--- src/rtl/gate_lab_pkg.sv ---
// Shared constants and helpers for the gate-lab input conditioning blocks.
package gate_lab_pkg;

  localparam int DEFAULT_DEBOUNCE_CYCLES = 1000;
  localparam int SIM_DEBOUNCE_CYCLES     = 4;

  // Smallest counter width able to hold the terminal count cycles-1.
  function automatic int cnt_width(input int cycles);
    int w;
    if (cycles <= 2) begin
      w = 1;
    end else begin
      w = $clog2(cycles);
    end
    return w;
  endfunction

endpackage

--- src/rtl/debounce_ch.sv ---
// One debounce channel: 2-flop synchroniser, persistence counter, registered
// debounced level and edge pulses. flip exposes the next-edge toggle decision.
module debounce_ch
  import gate_lab_pkg::*;
#(
  parameter int DEBOUNCE_CYCLES = DEFAULT_DEBOUNCE_CYCLES,
  parameter int CNT_W           = 16
) (
  input  logic clk,
  input  logic rst_n,
  input  logic raw,
  output logic db,
  output logic rise,
  output logic fall,
  output logic idle,
  output logic flip
);

  localparam logic [CNT_W-1:0] CNT_LAST = CNT_W'(DEBOUNCE_CYCLES - 1);
  localparam logic [CNT_W-1:0] CNT_ONE  = CNT_W'(1);

  logic             sync1_q, sync2_q;
  logic             db_q, db_d;
  logic             rise_q, rise_d;
  logic             fall_q, fall_d;
  logic [CNT_W-1:0] cnt_q, cnt_d;

  always_comb begin
    cnt_d  = cnt_q;
    db_d   = db_q;
    rise_d = 1'b0;
    fall_d = 1'b0;
    if (sync2_q == db_q) begin
      cnt_d = '0;
    end else if (cnt_q == CNT_LAST) begin
      db_d   = ~db_q;
      cnt_d  = '0;
      rise_d = ~db_q;
      fall_d = db_q;
    end else begin
      cnt_d = cnt_q + CNT_ONE;
    end
  end

  always_ff @(posedge clk or negedge rst_n) begin
    if (!rst_n) begin
      sync1_q <= 1'b0;
      sync2_q <= 1'b0;
      db_q    <= 1'b0;
      rise_q  <= 1'b0;
      fall_q  <= 1'b0;
      cnt_q   <= '0;
    end else begin
      sync1_q <= raw;
      sync2_q <= sync1_q;
      db_q    <= db_d;
      rise_q  <= rise_d;
      fall_q  <= fall_d;
      cnt_q   <= cnt_d;
    end
  end

  assign db   = db_q;
  assign rise = rise_q;
  assign fall = fall_q;
  assign flip = rise_d | fall_d;
  assign idle = (cnt_q == '0) && (sync2_q == db_q);

endmodule

--- src/rtl/gate_in_debounce.sv ---
// Dual-channel debouncer feeding a two-input lab gate, with per-channel edge
// pulses, a once-per-combination change strobe and a quiescence flag.
module gate_in_debounce
  import gate_lab_pkg::*;
#(
  parameter int DEBOUNCE_CYCLES = DEFAULT_DEBOUNCE_CYCLES,
  parameter int CNT_W           = 16
) (
  input  logic clk,
  input  logic rst_n,
  input  logic a_raw,
  input  logic b_raw,
  output logic a_db,
  output logic b_db,
  output logic a_rise,
  output logic a_fall,
  output logic b_rise,
  output logic b_fall,
  output logic pair_chg,
  output logic stable
);

  if (DEBOUNCE_CYCLES < 1) begin : g_bad_cycles
    $fatal(1, "gate_in_debounce: DEBOUNCE_CYCLES must be >= 1");
  end
  if ((CNT_W < 1) || (CNT_W > 62) ||
      ((64'd1 << CNT_W) <= 64'(DEBOUNCE_CYCLES - 1))) begin : g_bad_width
    $fatal(1, "gate_in_debounce: CNT_W too narrow for DEBOUNCE_CYCLES-1");
  end

  logic a_idle_s, b_idle_s;
  logic a_flip_s, b_flip_s;
  logic pair_chg_q;

  debounce_ch #(.DEBOUNCE_CYCLES(DEBOUNCE_CYCLES), .CNT_W(CNT_W)) u_ch_a (
    .clk  (clk),
    .rst_n(rst_n),
    .raw  (a_raw),
    .db   (a_db),
    .rise (a_rise),
    .fall (a_fall),
    .idle (a_idle_s),
    .flip (a_flip_s)
  );

  debounce_ch #(.DEBOUNCE_CYCLES(DEBOUNCE_CYCLES), .CNT_W(CNT_W)) u_ch_b (
    .clk  (clk),
    .rst_n(rst_n),
    .raw  (b_raw),
    .db   (b_db),
    .rise (b_rise),
    .fall (b_fall),
    .idle (b_idle_s),
    .flip (b_flip_s)
  );

  // Simultaneous flips on both channels collapse into a single strobe.
  always_ff @(posedge clk or negedge rst_n) begin
    if (!rst_n) begin
      pair_chg_q <= 1'b0;
    end else begin
      pair_chg_q <= a_flip_s | b_flip_s;
    end
  end

  assign pair_chg = pair_chg_q;
  assign stable   = a_idle_s & b_idle_s;

endmodule

--- config.mk ---
export PLATFORM = asap7
export DESIGN_NAME = gate_in_debounce
export DESIGN_NICKNAME = d
export VERILOG_FILES = /design/src/rtl/gate_lab_pkg.sv /design/src/rtl/debounce_ch.sv /design/src/rtl/gate_in_debounce.sv
export SDC_FILE = /design/constraint.sdc
export NUM_CORES = 1
export LEC_CHECK = 0
export BUFFER_PORTS_ARGS = -buffer_cell BUFx2_ASAP7_75t_R
export CAP_MARGIN = 0
export CORE_ASPECT_RATIO = 0.7
export CORE_MARGIN = 1.2
export CORE_UTILIZATION = 45
export CORNER = BC
export CTS_CLUSTER_SIZE = 30
export DETAILED_ROUTE_END_ITERATION = 10
export GPL_TIMING_DRIVEN = 0
export HOLD_SLACK_MARGIN = 8.0
export PLACE_DENSITY = 0.69
export SETUP_SLACK_MARGIN = 10.0
export SYNTH_ARGS = -nofsm -noshare
export SYNTH_HDL_FRONTEND = slang
export SYNTH_SLANG_ARGS = --single-unit
--- constraint.sdc ---
# times in ps, capacitances in fF
create_clock -name clk -period 248 [get_ports clk]
set_clock_uncertainty 15 [all_clocks]
set_input_delay 12.4 -clock clk [delete_from_list [all_inputs] [get_ports clk]]
set_output_delay 12.4 -clock clk [all_outputs]
set_load 5 [all_outputs]
==> results.toml, run 1 <==
[timing]
tns_ps = 0
fmax_mhz = 4330
setup_violations = 0
hold_violations = 0
worst_slack_ps = 16.9
relSlewSlack = 0.555
layout_min_cycle_time_ps = 231
rsz0062_at_grt = "false"
period_share = 0.932
drv_slew = 0
tightest_slew_ps = 142

[route]
drc = 0
drt-vias-per-instance = 6.33
drt_first_pass_iters = 4
vias = 2100
routed_wl_um = 557
ant_nets = 0
detail_route.wl_per_cell_um = 1.68
dr.first_iter.drc_count = 22

[critical_path]
worstPathRequired_ps = 221
end_kind = "primary output"
timing.rr.start = "u_ch_b.cnt_q[0]$_DFF_PN0_"
crit_arrival_ps = 204
r2r_setup_slack_ps = 27
r2r_end = "u_ch_b.cnt_q[10]$_DFF_PN0_"
critical_path_class = "flip-flop to primary output"
cp_max_fo = 7
startpoint = "u_ch_a.cnt_q[9]$_DFF_PN0_"
critPathLaunchType = "flip-flop"
crit_end = "stable"
reg2reg_depth = 5

[place]
io_buffer_count = 11
gp_congestion = 0.547
dp_hpwl_um = 378
dp_slack_ps = 33.7
dp_cells = 303

[synth]
avgSynthCellArea_um2 = 0.157
synth_top_area_share = 0.520
synth_top_cell_by_area = "DFFASRHQNx1"
synthAdderAreaFrac = 0
seq_area_frac_synth = 0.520
synth_seq_cells = 43
synth_area_leaders = "DFFASRHQNx1 52%, AND3x1 6.1%, OAI21x1 4.5%"
synth_comb_area_leader = "simple AND/OR/NAND/NOR gates"
synth_flop_cell = "DFFASRHQNx1"
synth_cells = 200
synth_xor_area_frac = 0.0460
ys_types = 29
synthSimpleGateAreaFrac = 0.300
async_reset_ff_frac = 1.00
syn_area_um2 = 31.3
yosys_warnings = 1
synth-compound-area-share = 0.0805

[power_and_ir_drop]
power_uw = 329
pwr_density_cell_nw_per_um2 = 8700
leakagePower_uw = 0.0187
ir_worst_vdd_uv = 2430

[floorplanning]
initial_utilization = 0.470
rows = 25
chipHeight_um = 9.38
die_x_um = 12.4
die_area_um2 = 116
ios = 12
core_um2 = 66.7

[cts]
cts_made_buffers = 5
cts-root-buf = "BUFx2"
clkLatencyLatePin_ps = 41
cts_tree = "built"
clk_path_buf_depth = 2
path_clk_slew_ps = 30
htreeDepth = 2
clock-sinks = 43

[global_routing]
grt_max_degree = 44
grt_util_all_layers = 0.0621
overflow = 0
grt_pass1_wl_um = 920
grt_pass1_vias = 1930

[final_layout]
antennaDiodeCount = 0
areaGrowthSynthToFinish_pct = 20.6
layout-drive-gt1-share = 0.316
multi_input_area_um2 = 13.4
nFillCells = 379
final_nets = 285
regArea_um2 = 16.3
final_cell_mix = "43 x DFFASRHQNx1, 43 x TIEHIx1, 33 x BUFx2, 22 x AND3x1"
final_cells = 332

[worst_hold_path]
hold_class = "primary input to flip-flop"

[run]
drv_cap = 0

[run_status]
run_status = "finished clean"
## state kept, by name (all words and copies together), names as in the netlist
register        flops
pair_chg            1
u_ch_b.cnt_q       16
u_ch_b.sync1_q      1
u_ch_b.sync2_q      1
u_ch_a.fall         1
u_ch_b.rise         1
u_ch_a.rise         1
u_ch_a.sync1_q      1
u_ch_b.fall         1
u_ch_b.db           1
u_ch_a.db           1
u_ch_a.sync2_q      1
u_ch_a.cnt_q       16
## layer usage
metal,vias to the layer above,track usage,routed length (um)
M7,-,0,0
M6,0,0,0
M5,0,0.0194,14
M4,14,0.0174,41
M3,89,0.110,252
M2,1186,0.158,248
M1,811,-,-
## synth_stat cells, drive strengths merged, types with 2 or more instances
| master | number |
|---|---|
| INV | 15 |
| OA211 | 2 |
| XOR2 | 8 |
| NAND2 | 13 |
| OR4 | 10 |
| BUF | 12 |
| AOI21 | 3 |
| AND5 | 4 |
| OR3 | 11 |
| AND3 | 23 |
| OA21 | 3 |
| NOR3 | 2 |
| OR2 | 7 |
| OR5 | 4 |
| AND4 | 8 |
| OAI21 | 12 |
| DFFASRHQN | 43 |
| AND2 | 9 |
| NOR2 | 7 |
## report_power, final
group	total (uW)	internal, uW	switching [uW]
Clock	126	37.2	89.2
Combinational	43.2	17.4	25.8
Sequential	159	155	3.97
Total	329	210	119
## stage by stage
stage | hold WS (ps) | cell area (um^2) | util
3_5_place_dp | -1.47 | 35.4 | 0.531
3_3_place_gp | -1.51 | 35.4 | 0.531
4_1_cts | 10.0 | 37.2 | 0.558
6_report | 11.1 | 37.8 | 0.567
2_1_floorplan | -19.5 | 33.2 | -
5_1_grt | 9.85 | 37.8 | 0.567
## kinds of logic after synthesis
logic type      after synthesis
simple gates                 98
flops                        43
buf+inv                      27
compound gates               22
xor+xnor                      9
other cells                   1
## worst min path at each step
| stage | start | end | slack [ps] | depth (start not counted) |
|---|---|---|---|---|
| 2_1_floorplan | rst_n | pair_chg$_DFF_PN0_ | -20 | 0 |
| 3_3_place_gp | a_raw | u_ch_a.sync1_q$_DFF_PN0_ | -2 | 1 |
| 3_5_place_dp | a_raw | u_ch_a.sync1_q$_DFF_PN0_ | -1 | 1 |
| 4_1_cts | a_raw | u_ch_a.sync1_q$_DFF_PN0_ | 10 | 6 |
| 5_1_grt | a_raw | u_ch_a.sync1_q$_DFF_PN0_ | 10 | 6 |
| 6_report | a_raw | u_ch_a.sync1_q$_DFF_PN0_ | 11 | 6 |
## worst max-delay path, cell delays in order (launching register included)
cell and delay [ps]:
DFFASRHQNx1 43, BUFx3 19, AND4x1 22, AND5x1 30, AND5x1 31, BUFx3 18
## what timing repair did
action | 4_1_cts | 5_1_grt
resized for setup | 3 | 3
pin swaps | 0 | 1
endpoints found under the hold margin | 45 | 0
hold buffers | 13 | 0
setup buffers | 2 | 6
endpoints found under the setup margin | 1 | 1
## cell type report
class | instances | share of cell area
clock inverters | 2 | 0.00386
flip-flops and latches | 43 | 0.431
clock buffers | 6 | 0.0116
plain buffers | 12 | 0.0293
repair buffers | 32 | 0.0652
well taps | 50 | 0.0386
inverters | 15 | 0.0174
tie cells | 43 | 0.0497
multi-input cells | 129 | 0.353
Power figures use the tool's default switching activity.
==> run 2, diff against run 1 <==
clock period = 290 ps   (was 248 ps; I/O delays follow)
==> run 2 against run 1 <==
Net effect: clock-buffer cell count unchanged; critical endpoint unchanged; final area decreased by 2.2%; largest cell class unchanged; via count rose by 0.33%; utilization shrank 1.2 points; worst setup slack improved by 29 ps; highest routed layer unchanged; sequential power is 14% lower; cell count decreased by 2.4%; die area unchanged; flip-flop and latch count unchanged; sequential share of layout area up 0.97 points.
==> results.toml, run 2 (synthesis results as in run 1) <==
[critical_path]
timing.rr.start = "u_ch_b.cnt_q[0]$_DFF_PN0_"
r2r_setup_slack_ps = 69
slowest_stage = "DFFASRHQNx1"
critical-path-top-delay-family = "simple AND/OR/NAND/NOR gates"
r2r_end = "u_ch_b.cnt_q[10]$_DFF_PN0_"
critical_path_class = "flip-flop to primary output"
reg2reg_depth = 5
path_buf_inv = 2
cp_cell_sequence = "BUFx2 -> AND4x1 -> AND5x1 -> AND5x1 -> BUFx2"
worstPathRequired_ps = 261
critPathLaunchType = "flip-flop"
cp_max_fo = 8
end_kind = "primary output"
crit_arrival_ps = 215
slowest_delay_ps = 42

[power_and_ir_drop]
switching_share = 0.359
ir_worst_vdd_uv = 2070
pwr_density_cell_nw_per_um2 = 7550
p_switching_uw = 100
power.internal_uw = 179
comb_power_share = 0.129
leakagePower_uw = 0.0171
p_seq_frac = 0.488
clkPwrFrac = 0.382

[global_routing]
overflow = 0
grt_pass1_vias = 1918
grt_max_degree = 44
grt_util_all_layers = 0.0616
grt_pass1_wl_um = 914

[floorplanning]
initial_utilization = 0.470
core_um2 = 66.7
rows = 25
chipHeight_um = 9.38
ios = 12
die_x_um = 12.4
die_area_um2 = 116

[cts]
clk_path_buf_depth = 2
postCtsHoldBufs = 13
cts_setup_buffers = 0
cts_tree = "built"
clkLatencyLatePin_ps = 41
cts_made_buffers = 5
path_clk_slew_ps = 30
post_cts_resized = 0
clock-sinks = 43
cts-root-buf = "BUFx2"
htreeDepth = 2

[final_layout]
areaGrowthSynthToFinish_pct = 18.0
final_nets = 277
reg.largest.list = "u_ch_a.cnt_q (16), u_ch_b.cnt_q (16)"
antennaDiodeCount = 0
layout-drive-gt1-share = 0.296
final_cell_mix = "43 x DFFASRHQNx1, 43 x TIEHIx1, 38 x BUFx2, 22 x AND3x1, 15 x INVx1"

[route]
drt-vias-per-instance = 6.50
ant_nets = 0
drt_first_pass_iters = 4
dr.first_iter.drc_count = 27
vias = 2107
routed_wl_um = 549
detail_route.wl_per_cell_um = 1.69
drc = 0

[timing]
fmax_mhz = 4090
tns_ps = 0
relSlewSlack = 0.568
hold_violations = 0
rsz0062_at_grt = "false"
tightest_slew_ps = 138
worst_slack_ps = 45.7
setup_violations = 0
drv_slew = 0
period_share = 0.843
layout_min_cycle_time_ps = 244

[place]
dp_slack_ps = 75.7
gp_congestion = 0.547
io_buffer_count = 11
dp_hpwl_um = 378

[run]
drv_cap = 0

[worst_hold_path]
hold_class = "primary input to flip-flop"
hp-start = "a_raw"
hold_depth = 6
min_to = "u_ch_a.sync1_q$_DFF_PN0_"

[run_status]
run_status = "finished clean"
-- run 2: changes by cell type in the layout (fill, tap and decap cells not counted) --
cell / previous run / this run
BUFx3: 15 / 3
BUFx2: 33 / 38
BUFx6f: 2 / 1
-- run 2: worst max path at each step --
| stage | from | endpoint | slack, ps | cells after the start |
|---|---|---|---|---|
| 2_1_floorplan | u_ch_b.cnt_q[0]$_DFF_PN0_ | u_ch_b.cnt_q[10]$_DFF_PN0_ | 82 | 5 |
| 3_3_place_gp | u_ch_b.cnt_q[0]$_DFF_PN0_ | u_ch_b.cnt_q[10]$_DFF_PN0_ | 77 | 5 |
| 3_5_place_dp | u_ch_b.cnt_q[0]$_DFF_PN0_ | u_ch_b.cnt_q[14]$_DFF_PN0_ | 76 | 5 |
| 4_1_cts | u_ch_a.cnt_q[8]$_DFF_PN0_ | stable | 45 | 5 |
| 5_1_grt | u_ch_a.cnt_q[8]$_DFF_PN0_ | stable | 38 | 5 |
| 6_report | u_ch_a.cnt_q[8]$_DFF_PN0_ | stable | 46 | 5 |
-- run 2: routing by layer --
metal | wire, um | vias to the layer above | part of all wire | track usage
M4 | 40 | 12 | 0.073 | 0.0178
M7 | 0 | - | 0 | 0
M1 | - | 796 | - | -
M6 | 0 | 0 | 0 | 0
M5 | 13 | 0 | 0.024 | 0.0191
M2 | 245 | 1191 | 0.45 | 0.157
M3 | 249 | 108 | 0.45 | 0.109
-- run 2: cell type report --
type	instances	area, um^2
Tap cell	50	1.46
Multi-Input combinational cell	129	13.4
Clock buffer	6	0.437
Inverter	15	0.656
Buffer	12	0.991
Clock inverter	2	0.146
Tie cell	43	1.88
Timing Repair Buffer	24	1.75
Sequential cell	43	16.3
Fill cell	376	29.7
-- run 2: power groups by stage --
stage | clock [uW] | sequential, uW | combinational [uW]
final | 107 | 136 | 36.1
after detailed placement | 0 | 141 | 32.3
after floorplan | 0 | 140 | 24.7
after global routing | 116 | 137 | 38.8
after CTS | 109 | 136 | 36.1
after global placement | 0 | 141 | 32.0
-- run 2: metrics by stage --
stage / hold WS [ps] / area, um^2 / utilization / power [uW] / instances
global route: 11.8 / 37.0 / 0.554 / 291 / 324
floorplan: -17.4 / 33.2 / - / 165 / 242
detailed placement: 0.628 / 35.4 / 0.531 / 173 / 303
global placement: 0.591 / 35.4 / 0.531 / 173 / 303
CTS: 12.1 / 37.0 / 0.554 / 282 / 324
finish: 13.5 / 37.0 / 0.554 / 279 / 324
-- run 2: worst register-to-register path, stage delays in order (launching register included) --
cell         delay, ps
DFFASRHQNx1         60
OR5x1               40
BUFx6f              17
OR4x2               36
XOR2x2              26
AND2x2              14
